==> src/rtl/g2_readout_seq.sv <==
// g2 histogram readout sequencer: accumulation window, pipeline flush, then a
// read/stream/(clear) walk over every bin. Optional bin clear: G2_CLEAR_ON_READ_EN.
module g2_readout_seq #(
  parameter int unsigned DAT_W  = 32,
  parameter int unsigned ADDR_W = 10,
  parameter int unsigned UNIT_W = 5,
  parameter int unsigned FLUSH  = 4
) (
  input  logic              clk,
  input  logic              RST,
  input  logic              start,
  input  logic              cont,
  input  logic [31:0]       winLen,
  output logic              accEn,
  output logic [UNIT_W-1:0] memSel,
  output logic [ADDR_W-1:0] memAddr,
  output logic              memRe,
  input  logic [DAT_W-1:0]  memRdat,
  output logic              memWe,
  output logic [DAT_W-1:0]  g2Dat,
  output logic              g2V,
  input  logic              g2R,
  output logic              busy,
  output logic [15:0]       frameCnt
);

  localparam int unsigned IDX_W = UNIT_W + ADDR_W;
  // A zero flush length still spends one cycle in FLUSH_W to reset the index.
  localparam logic [31:0] FLUSH_LD = (FLUSH == 0) ? 32'd1 : 32'(FLUSH);

  typedef enum logic [2:0] {IDLE, ACC, FLUSH_W, RD, CAP, OUT} state_t;

  state_t             state, state_nxt;
  logic [31:0]        win_q;
  logic [31:0]        cnt_q;
  logic [IDX_W-1:0]   idx_q;
  logic [DAT_W-1:0]   dat_q;
  logic [15:0]        frame_q;
  logic [31:0]        win_ld;
  logic               cnt_last;
  logic               idx_last;

  assign win_ld   = (winLen == 32'd0) ? 32'd1 : winLen;
  assign cnt_last = (cnt_q == 32'd1);
  assign idx_last = &idx_q;

  always_ff @(posedge clk or posedge RST) begin
    if (RST) state <= IDLE;
    else     state <= state_nxt;
  end

  always_comb begin
    state_nxt = state;
    accEn     = 1'b0;
    memRe     = 1'b0;
    memWe     = 1'b0;
    g2V       = 1'b0;
    case (state)
      IDLE: begin
        if (start) state_nxt = ACC;
      end
      ACC: begin
        accEn = 1'b1;
        if (cnt_last) state_nxt = FLUSH_W;
      end
      FLUSH_W: begin
        if (cnt_last) state_nxt = RD;
      end
      RD: begin
        memRe     = 1'b1;
        state_nxt = CAP;
      end
      CAP: begin
`ifdef G2_CLEAR_ON_READ_EN
        memWe = 1'b1;
`endif
        state_nxt = OUT;
      end
      OUT: begin
        g2V = 1'b1;
        if (g2R) begin
          if (!idx_last)  state_nxt = RD;
          else if (cont)  state_nxt = ACC;
          else            state_nxt = IDLE;
        end
      end
      default: state_nxt = IDLE;
    endcase
  end

  // cnt_q is shared: window length in ACC, then flush length in FLUSH_W.
  always_ff @(posedge clk or posedge RST) begin
    if (RST) begin
      win_q   <= '0;
      cnt_q   <= '0;
      idx_q   <= '0;
      dat_q   <= '0;
      frame_q <= '0;
    end else begin
      case (state)
        IDLE: begin
          if (start) begin
            win_q <= win_ld;
            cnt_q <= win_ld;
          end
        end
        ACC: begin
          cnt_q <= cnt_last ? FLUSH_LD : cnt_q - 32'd1;
        end
        FLUSH_W: begin
          cnt_q <= cnt_q - 32'd1;
          idx_q <= '0;
        end
        CAP: begin
          dat_q <= memRdat;
        end
        OUT: begin
          if (g2R) begin
            idx_q <= idx_q + IDX_W'(1);
            if (idx_last) begin
              frame_q <= frame_q + 16'd1;
              if (cont) cnt_q <= win_q;
            end
          end
        end
        default: ;
      endcase
    end
  end

  assign memSel   = idx_q[IDX_W-1:ADDR_W];
  assign memAddr  = idx_q[ADDR_W-1:0];
  assign g2Dat    = dat_q;
  assign frameCnt = frame_q;
  assign busy     = (state != IDLE);

endmodule

==> config.mk <==
export PLATFORM = asap7
export DESIGN_NAME = g2_readout_seq
export DESIGN_NICKNAME = d
export VERILOG_FILES = /design/src/rtl/g2_readout_seq.sv
export SDC_FILE = /design/constraint.sdc
export NUM_CORES = 1
export LEC_CHECK = 0
export ABC_AREA = 1
export CAP_MARGIN = 20
export CORE_ASPECT_RATIO = 0.6
export CORE_MARGIN = 1
export CORE_UTILIZATION = 26
export CORNER = WC
export DETAILED_ROUTE_END_ITERATION = 16
export DONT_BUFFER_PORTS = 1
export SYNTH_ARGS = -nofsm -noshare
export SYNTH_HDL_FRONTEND = slang
export SYNTH_SLANG_ARGS = --single-unit
==> constraint.sdc <==
# times in ps, capacitances in fF
create_clock -name clk -period 900 [get_ports clk]
set_clock_uncertainty 5 [all_clocks]
set_input_delay 45 -clock clk [delete_from_list [all_inputs] [get_ports clk]]
set_output_delay 45 -clock clk [all_outputs]
set_load 10 [all_outputs]
==> results of run 1 <==
## state kept, by name, summed over array words and instances (netlist names)
signal    flops
cnt_q        32
frameCnt     16
g2Dat        32
idx_q        15
state         3
win_q        32
## timing repair
action                                  4_1_cts  5_1_grt
hold buffers                                209        0
endpoints found under the setup margin        0        0
hold endpoints to repair                    139        0
## metrics by stage
stage	instances	hold WS [ps]	total power [mW]	setup WS (ps)	util
after floorplan	1006	49.9	0.0898	232	-
after global placement	1126	51.0	0.0899	199	0.280
after detailed placement	1126	52.2	0.0899	186	0.280
after CTS	1367	0.964	0.286	156	0.331
after global routing	1367	1.77	0.292	118	0.331
final	1367	2.44	0.284	139	0.331
## final cells by class
class | instances | area, sq um | area share
Inverter | 141 | 6.28 | 0.0431
Tie cell | 131 | 5.73 | 0.0393
Tap cell | 151 | 4.40 | 0.0302
Timing Repair Buffer | 221 | 16.3 | 0.112
Clock inverter | 10 | 0.875 | 0.00600
Sequential cell | 130 | 49.3 | 0.338
Clock buffer | 22 | 6.24 | 0.0428
Multi-Input combinational cell | 561 | 56.7 | 0.389
## cell usage in the layout, fill, tap and decap left out, types with 2 or more instances in the layout
master / n
AOI211x1: 2
AO21x1: 88
AND2x2: 23
AO221x1: 2
BUFx2: 217
INVx2: 3
INVx5: 3
BUFx16f: 16
AND4x1: 8
INVx3: 6
BUFx8: 4
BUFx10: 2
AO32x1: 20
XOR2x2: 29
AOI22x1: 2
BUFx5: 2
OR3x1: 4
OAI21x1: 33
TIEHIx1: 130
OR2x2: 6
NAND3x1: 10
OA21x2: 13
INVx4: 2
AND3x1: 84
NOR2x1: 100
NAND2x1: 68
AOI21x1: 56
INVx1: 136
NOR3x1: 6
DFFASRHQNx1: 130
## cell families after synthesis
family,count (synthesis),share of synthesized area
AOI/OAI and AO/OA,217,0.197
DFF,130,0.425
buffers and inverters,184,0.0847
and+or+nand+nor,314,0.251
other,2,0.000755
xor gates and xnor gates,30,0.0415
## metal layers
| metal | part of all wire | up-vias |
|---|---|---|
| M1 | - | 3366 |
| M2 | 0.43 | 5198 |
| M3 | 0.42 | 665 |
| M4 | 0.11 | 123 |
| M5 | 0.041 | 2 |
| M6 | 0 | 2 |
| M7 | 0 | - |
## tightest hold or removal path, delay by kind of cell
kind / cells / cell delay (ps)
buffers and inverters: 4 / 118
## power by group
group | switching (mW) | total (mW) | internal, mW
logic | 0.00961 | 0.0162 | 0.00519
registers | 0 | 0.0802 | 0.0799
clock network | 0.0673 | 0.187 | 0.120
total | 0.0769 | 0.284 | 0.205
## worst paths after layout
| path | start | endpoint | slack (ps) | cells past startpoint |
|---|---|---|---|---|
| hold / removal | RST | frameCnt[1]$_DFFE_PP0P_ | 2 | 4 |
| hold reg to reg | frameCnt[2]$_DFFE_PP0P_ | frameCnt[2]$_DFFE_PP0P_ | 79 | 1 |
| setup reg to reg | state[2]$_DFFE_PP0P_ | cnt_q[26]$_DFFE_PP0P_ | 139 | 10 |
| min in group clk | winLen[1] | win_q[1]$_DFFE_PP0P_ | 5 | 4 |
| max in group asynchronous | RST | win_q[23]$_DFFE_PP0P_ | 771 | 4 |
| setup / recovery | state[2]$_DFFE_PP0P_ | cnt_q[26]$_DFFE_PP0P_ | 139 | 10 |
==> impl_metrics.tcl, run 1 <==
set metrics [dict create \
    avgViaCountPerCell 6.84 \
    synth_most_common_cell "INVx1" \
    dr.pass1.iters 4 \
    grtUsagem3 0.120 \
    num_rows 60 \
    critPathKind "register to register" \
    initial_utilization 0.263 \
    hold_viol_final 0 \
    async_flop_share 1.00 \
    grt_overflow 0 \
    wl_m2_um 1350 \
    io_pins 137 \
    clock_path_buffers 2 \
    finalSetupViolCount 0 \
    use_m2 0.181 \
    synth_flop_cell "DFFASRHQNx1" \
    grt_util_all_layers 0.0704 \
    numCtsBuffers 17 \
    root_buffer "BUFx8" \
    p_leak_nw 1790 \
    cts.sinks 130 \
    die_x_um 29.3 \
    clk_pin_slew_ps 18 \
    gp_congestion 0.577 \
    synthCells 877 \
    area_delta_synth_final_pct 25.8 \
    clock_latency_ps 115 \
    slew_headroom 0.275 \
    syn_avg_cell_area_sq_um 0.132 \
    netlist_top_cells_area "DFFASRHQNx1 43%, NOR2x1 7.5%, AO21x1 6.6%" \
    final_max_slew_viol_count 0 \
    max_clock_freq_mhz 1310 \
    netlist_area_sq_um 116 \
    cp.arrival_ps 836 \
    power_density_mw_per_mm2 1940 \
    crit_fanout 26 \
    tritoncts "built" \
    cp_slowest_stage_delay_ps 125 \
    grt_max_degree 66 \
    rsz0062_at_grt "no" \
    crit_buf_inv 5 \
    min_period_ps 761 \
    synth_top_cell_by_area "DFFASRHQNx1" \
    fin_nets 1272 \
    max-vdd-ir-drop_uv 1640 \
    dieHeight_um 18.4 \
    maxCapViolCount 0 \
    postCtsSetupBuffers 0 \
    core_area_sq_um 441 \
    finalCritPeriodShare 0.845 \
    m4_length_um 354 \
    use_m4 0.0287 \
    ys_seq_area_frac 0.425 \
    status "complete, no violations" \
    io_buffers 0 \
    end_kind "register" \
    synth_common_cells "139 x INVx1, 130 x DFFASRHQNx1, 100 x NOR2x1" \
    yosys_register_bits 130 \
    synth_top_cell_area_share 0.425 \
    die-area_sq_um 537 \
    post-dp-hpwl_um 2160 \
    tightest_slew_ps 232 \
    hold_class "input pin to async pin" \
    drt_iter0_markers 236 \
    cp_slowest_cell "DFFASRHQNx1" \
    grt_busiest_layer "M2" \
    path_cells "INVx2 -> AND3x1 -> BUFx2 -> INVx1 -> AOI21x1 -> NOR2x2 -> BUFx5 -> OR2x2 -> OAI21x1 -> BUFx2" \
    htreeDepth 4 \
    yosysWarnings 1 \
    grt_pass1_vias 8150 \
    cpLargestDelayFamily "buffers and inverters" \
    tns_ps 0 \
    final_antenna_net_count 0 \
    synth_cell_types 35 \
    via_count 9356 \
    crit_path_frequent_cell "BUFx2" \
    wl_m3_um 1320 \
    layout-drive-gt1-share 0.275 \
    n_antenna_cell 0 \
    fillers 2130 \
    grt_pass1_wl_um 4690 \
    stdcell_area_sq_um 146 \
    routed_wl_um 3150 \
    cp-start-kind "register" \
    wire_per_inst_um 2.31 \
    drcViolationCount 0 \
    required_ps 975 \
    place_area_sq_um 123 \
]
Power figures use the tool's default switching activity.
==> run 2, diff against run 1 <==
==> constraint.sdc (replaced) <==
# times in ps, capacitances in fF
create_clock -name clk -period 640 [get_ports clk]
set_clock_uncertainty 5 [all_clocks]
set_input_delay 32 -clock clk [delete_from_list [all_inputs] [get_ports clk]]
set_output_delay 32 -clock clk [all_outputs]
set_load 10 [all_outputs]
==> run 2 against run 1 <==
Against the previous run: sequential share of layout area decreased by 0.82 points; hold slack got worse by 0.83 ps; largest cell class unchanged; cell count increased by 3.6%; critical path depth unchanged; register-to-register slack got worse by 99 ps.
==> impl_metrics.tcl, run 2 (synthesis gave the netlist of run 1 again) <==
set metrics [dict create \
    area_delta_synth_final_pct 29.0 \
    grt_pass1_vias 8215 \
    p_leak_nw 1880 \
    grt_max_degree 68 \
    drcViolationCount 0 \
    grt_pass1_wl_um 4690 \
    gp_congestion 0.572 \
    final_cell_mix "267 x BUFx2, 135 x INVx1, 130 x DFFASRHQNx1, 130 x TIEHIx1, 100 x NOR2x1" \
    crit_buf_inv 4 \
    post-dp-hpwl_um 2180 \
    dp.cells 1139 \
    dieHeight_um 18.4 \
    via_count 9505 \
    path_cells "INVx1 -> NOR2x1 -> AO21x1 -> NAND3x2 -> NOR2x2 -> BUFx2 -> OAI21x1 -> BUFx2 -> OAI21x1 -> BUFx2" \
    cp.arrival_ps 674 \
    tightest_slew_ps 225 \
    crit_path_frequent_cell "BUFx2" \
    dr.pass1.iters 4 \
    drt_iter0_markers 202 \
    tritoncts "built" \
    finalCritPeriodShare 0.938 \
    crit_fanout 15 \
    grt_overflow 0 \
    cts.sinks 130 \
    maxCapViolCount 0 \
    tns_ps 0 \
    cp_slowest_stage_delay_ps 121 \
    layout_commonest_cell "BUFx2" \
    die-area_sq_um 537 \
    hold_viol_final 0 \
    io_pins 137 \
    cp_slowest_cell "DFFASRHQNx1" \
    finalSetupViolCount 0 \
    core_area_sq_um 441 \
    die_x_um 29.3 \
    initial_utilization 0.263 \
    fin_nets 1322 \
    crit_cells 10 \
    max-vdd-ir-drop_uv 3230 \
    crit_start "state[1]$_DFFE_PP0P_" \
    status "complete, no violations" \
    htreeDepth 4 \
    power_density_mw_per_mm2 2640 \
    r2r_setup_slack_ps 40 \
    n_antenna_cell 0 \
    r2r-start "state[1]$_DFFE_PP0P_" \
    io_buffers 0 \
    final_antenna_net_count 0 \
    min_period_ps 600 \
    cp-start-kind "register" \
    final_max_slew_viol_count 0 \
    clock_path_buffers 2 \
    critPathKind "register to register" \
    layout.cells.non_filler 1416 \
    holdPathStages 5 \
    required_ps 714 \
    avgViaCountPerCell 6.71 \
    layout-drive-gt1-share 0.304 \
    end_kind "register" \
    root_buffer "BUFx8" \
    clock_latency_ps 115 \
    cpLargestDelayFamily "buffers and inverters" \
    num_rows 60 \
    clk_pin_slew_ps 18 \
    rsz0062_at_grt "no" \
    rr_endpoint "cnt_q[26]$_DFFE_PP0P_" \
    ff2ff_path_depth 10 \
    wire_per_inst_um 2.22 \
    numCtsBuffers 17 \
    grt_util_all_layers 0.0699 \
    slew_headroom 0.296 \
    routed_wl_um 3140 \
    crit_end "cnt_q[26]$_DFFE_PP0P_" \
    max_clock_freq_mhz 1670 \
    hold_class "input pin to register" \
]
run 2: changes by cell type in the layout (fill, tap and decap cells not counted):
cell,change
BUFx2,+50
BUFx5,+2
INVx3,-1
INVx2,+1
INVx6,-1
INVx1,-1
BUFx6f,-1
INVx4,+1
INVx5,-2
BUFx10,+1
run 2: final cells by class:
type / count / area (sq um)
fillers: 2219 / 291
multi-input cells: 561 / 56.7
flip-flops and latches: 130 / 49.3
repair buffers: 271 / 20.0
clock buffers: 24 / 6.42
inverters: 141 / 6.31
tie cells: 131 / 5.73
well taps: 151 / 4.40
clock inverters: 7 / 0.554
run 2: worst min-delay path, cell delays in order:
cell and delay [ps]:
NOR2x1 10, AND4x1 28, NAND2x1 18, OAI21x1 18
AO21x1 33
run 2: how the worst min path moves through the flow:
| stage | startpoint | to | slack [ps] |
|---|---|---|---|
| after CTS | winLen[0] | win_q[0]$_DFFE_PP0P_ | -38 |
| final | winLen[1] | win_q[0]$_DFFE_PP0P_ | 2 |
| after global placement | winLen[1] | cnt_q[1]$_DFFE_PP0P_ | 38 |
| after detailed placement | winLen[2] | win_q[2]$_DFFE_PP0P_ | 39 |
| after floorplan | winLen[28] | cnt_q[28]$_DFFE_PP0P_ | 37 |
| after global routing | winLen[16] | win_q[16]$_DFFE_PP0P_ | 0.2 |
run 2: per-layer routing:
metal | routed length [um] | share of wire | vias to the layer above | track usage
M1 | - | - | 3465 | -
M2 | 1340 | 0.43 | 5276 | 0.183
M3 | 1310 | 0.42 | 649 | 0.119
M4 | 382 | 0.12 | 115 | 0.0285
M5 | 100 | 0.032 | 0 | 0.0150
M6 | 0 | 0 | 0 | 0
M7 | 0 | 0 | - | 0
run 2: power breakdown:
part	total, mW	switching [mW]	internal (mW)
logic	0.0235	0.0140	0.00806
registers	0.113	0	0.112
clock network	0.258	0.0891	0.169
total	0.394	0.103	0.289
run 2: what timing repair did:
action,4_1_cts,5_1_grt
endpoints found under the hold margin,169,11
hold buffers,235,5
setup endpoints to repair,0,8
setup buffers,0,6
run 2: per-stage QoR:
stage | hold WS, ps | worst slack [ps] | power [mW] | utilization | area [sq um]
2_1_floorplan | 36.9 | 123 | 0.126 | - | 122
6_report | 1.61 | 39.9 | 0.394 | 0.339 | 149
3_3_place_gp | 38.2 | 70.6 | 0.126 | 0.282 | 124
3_5_place_dp | 39.0 | 54.3 | 0.126 | 0.282 | 124
5_1_grt | 0.230 | 18.3 | 0.407 | 0.339 | 149
4_1_cts | -38.2 | 4.62 | 0.398 | 0.337 | 149
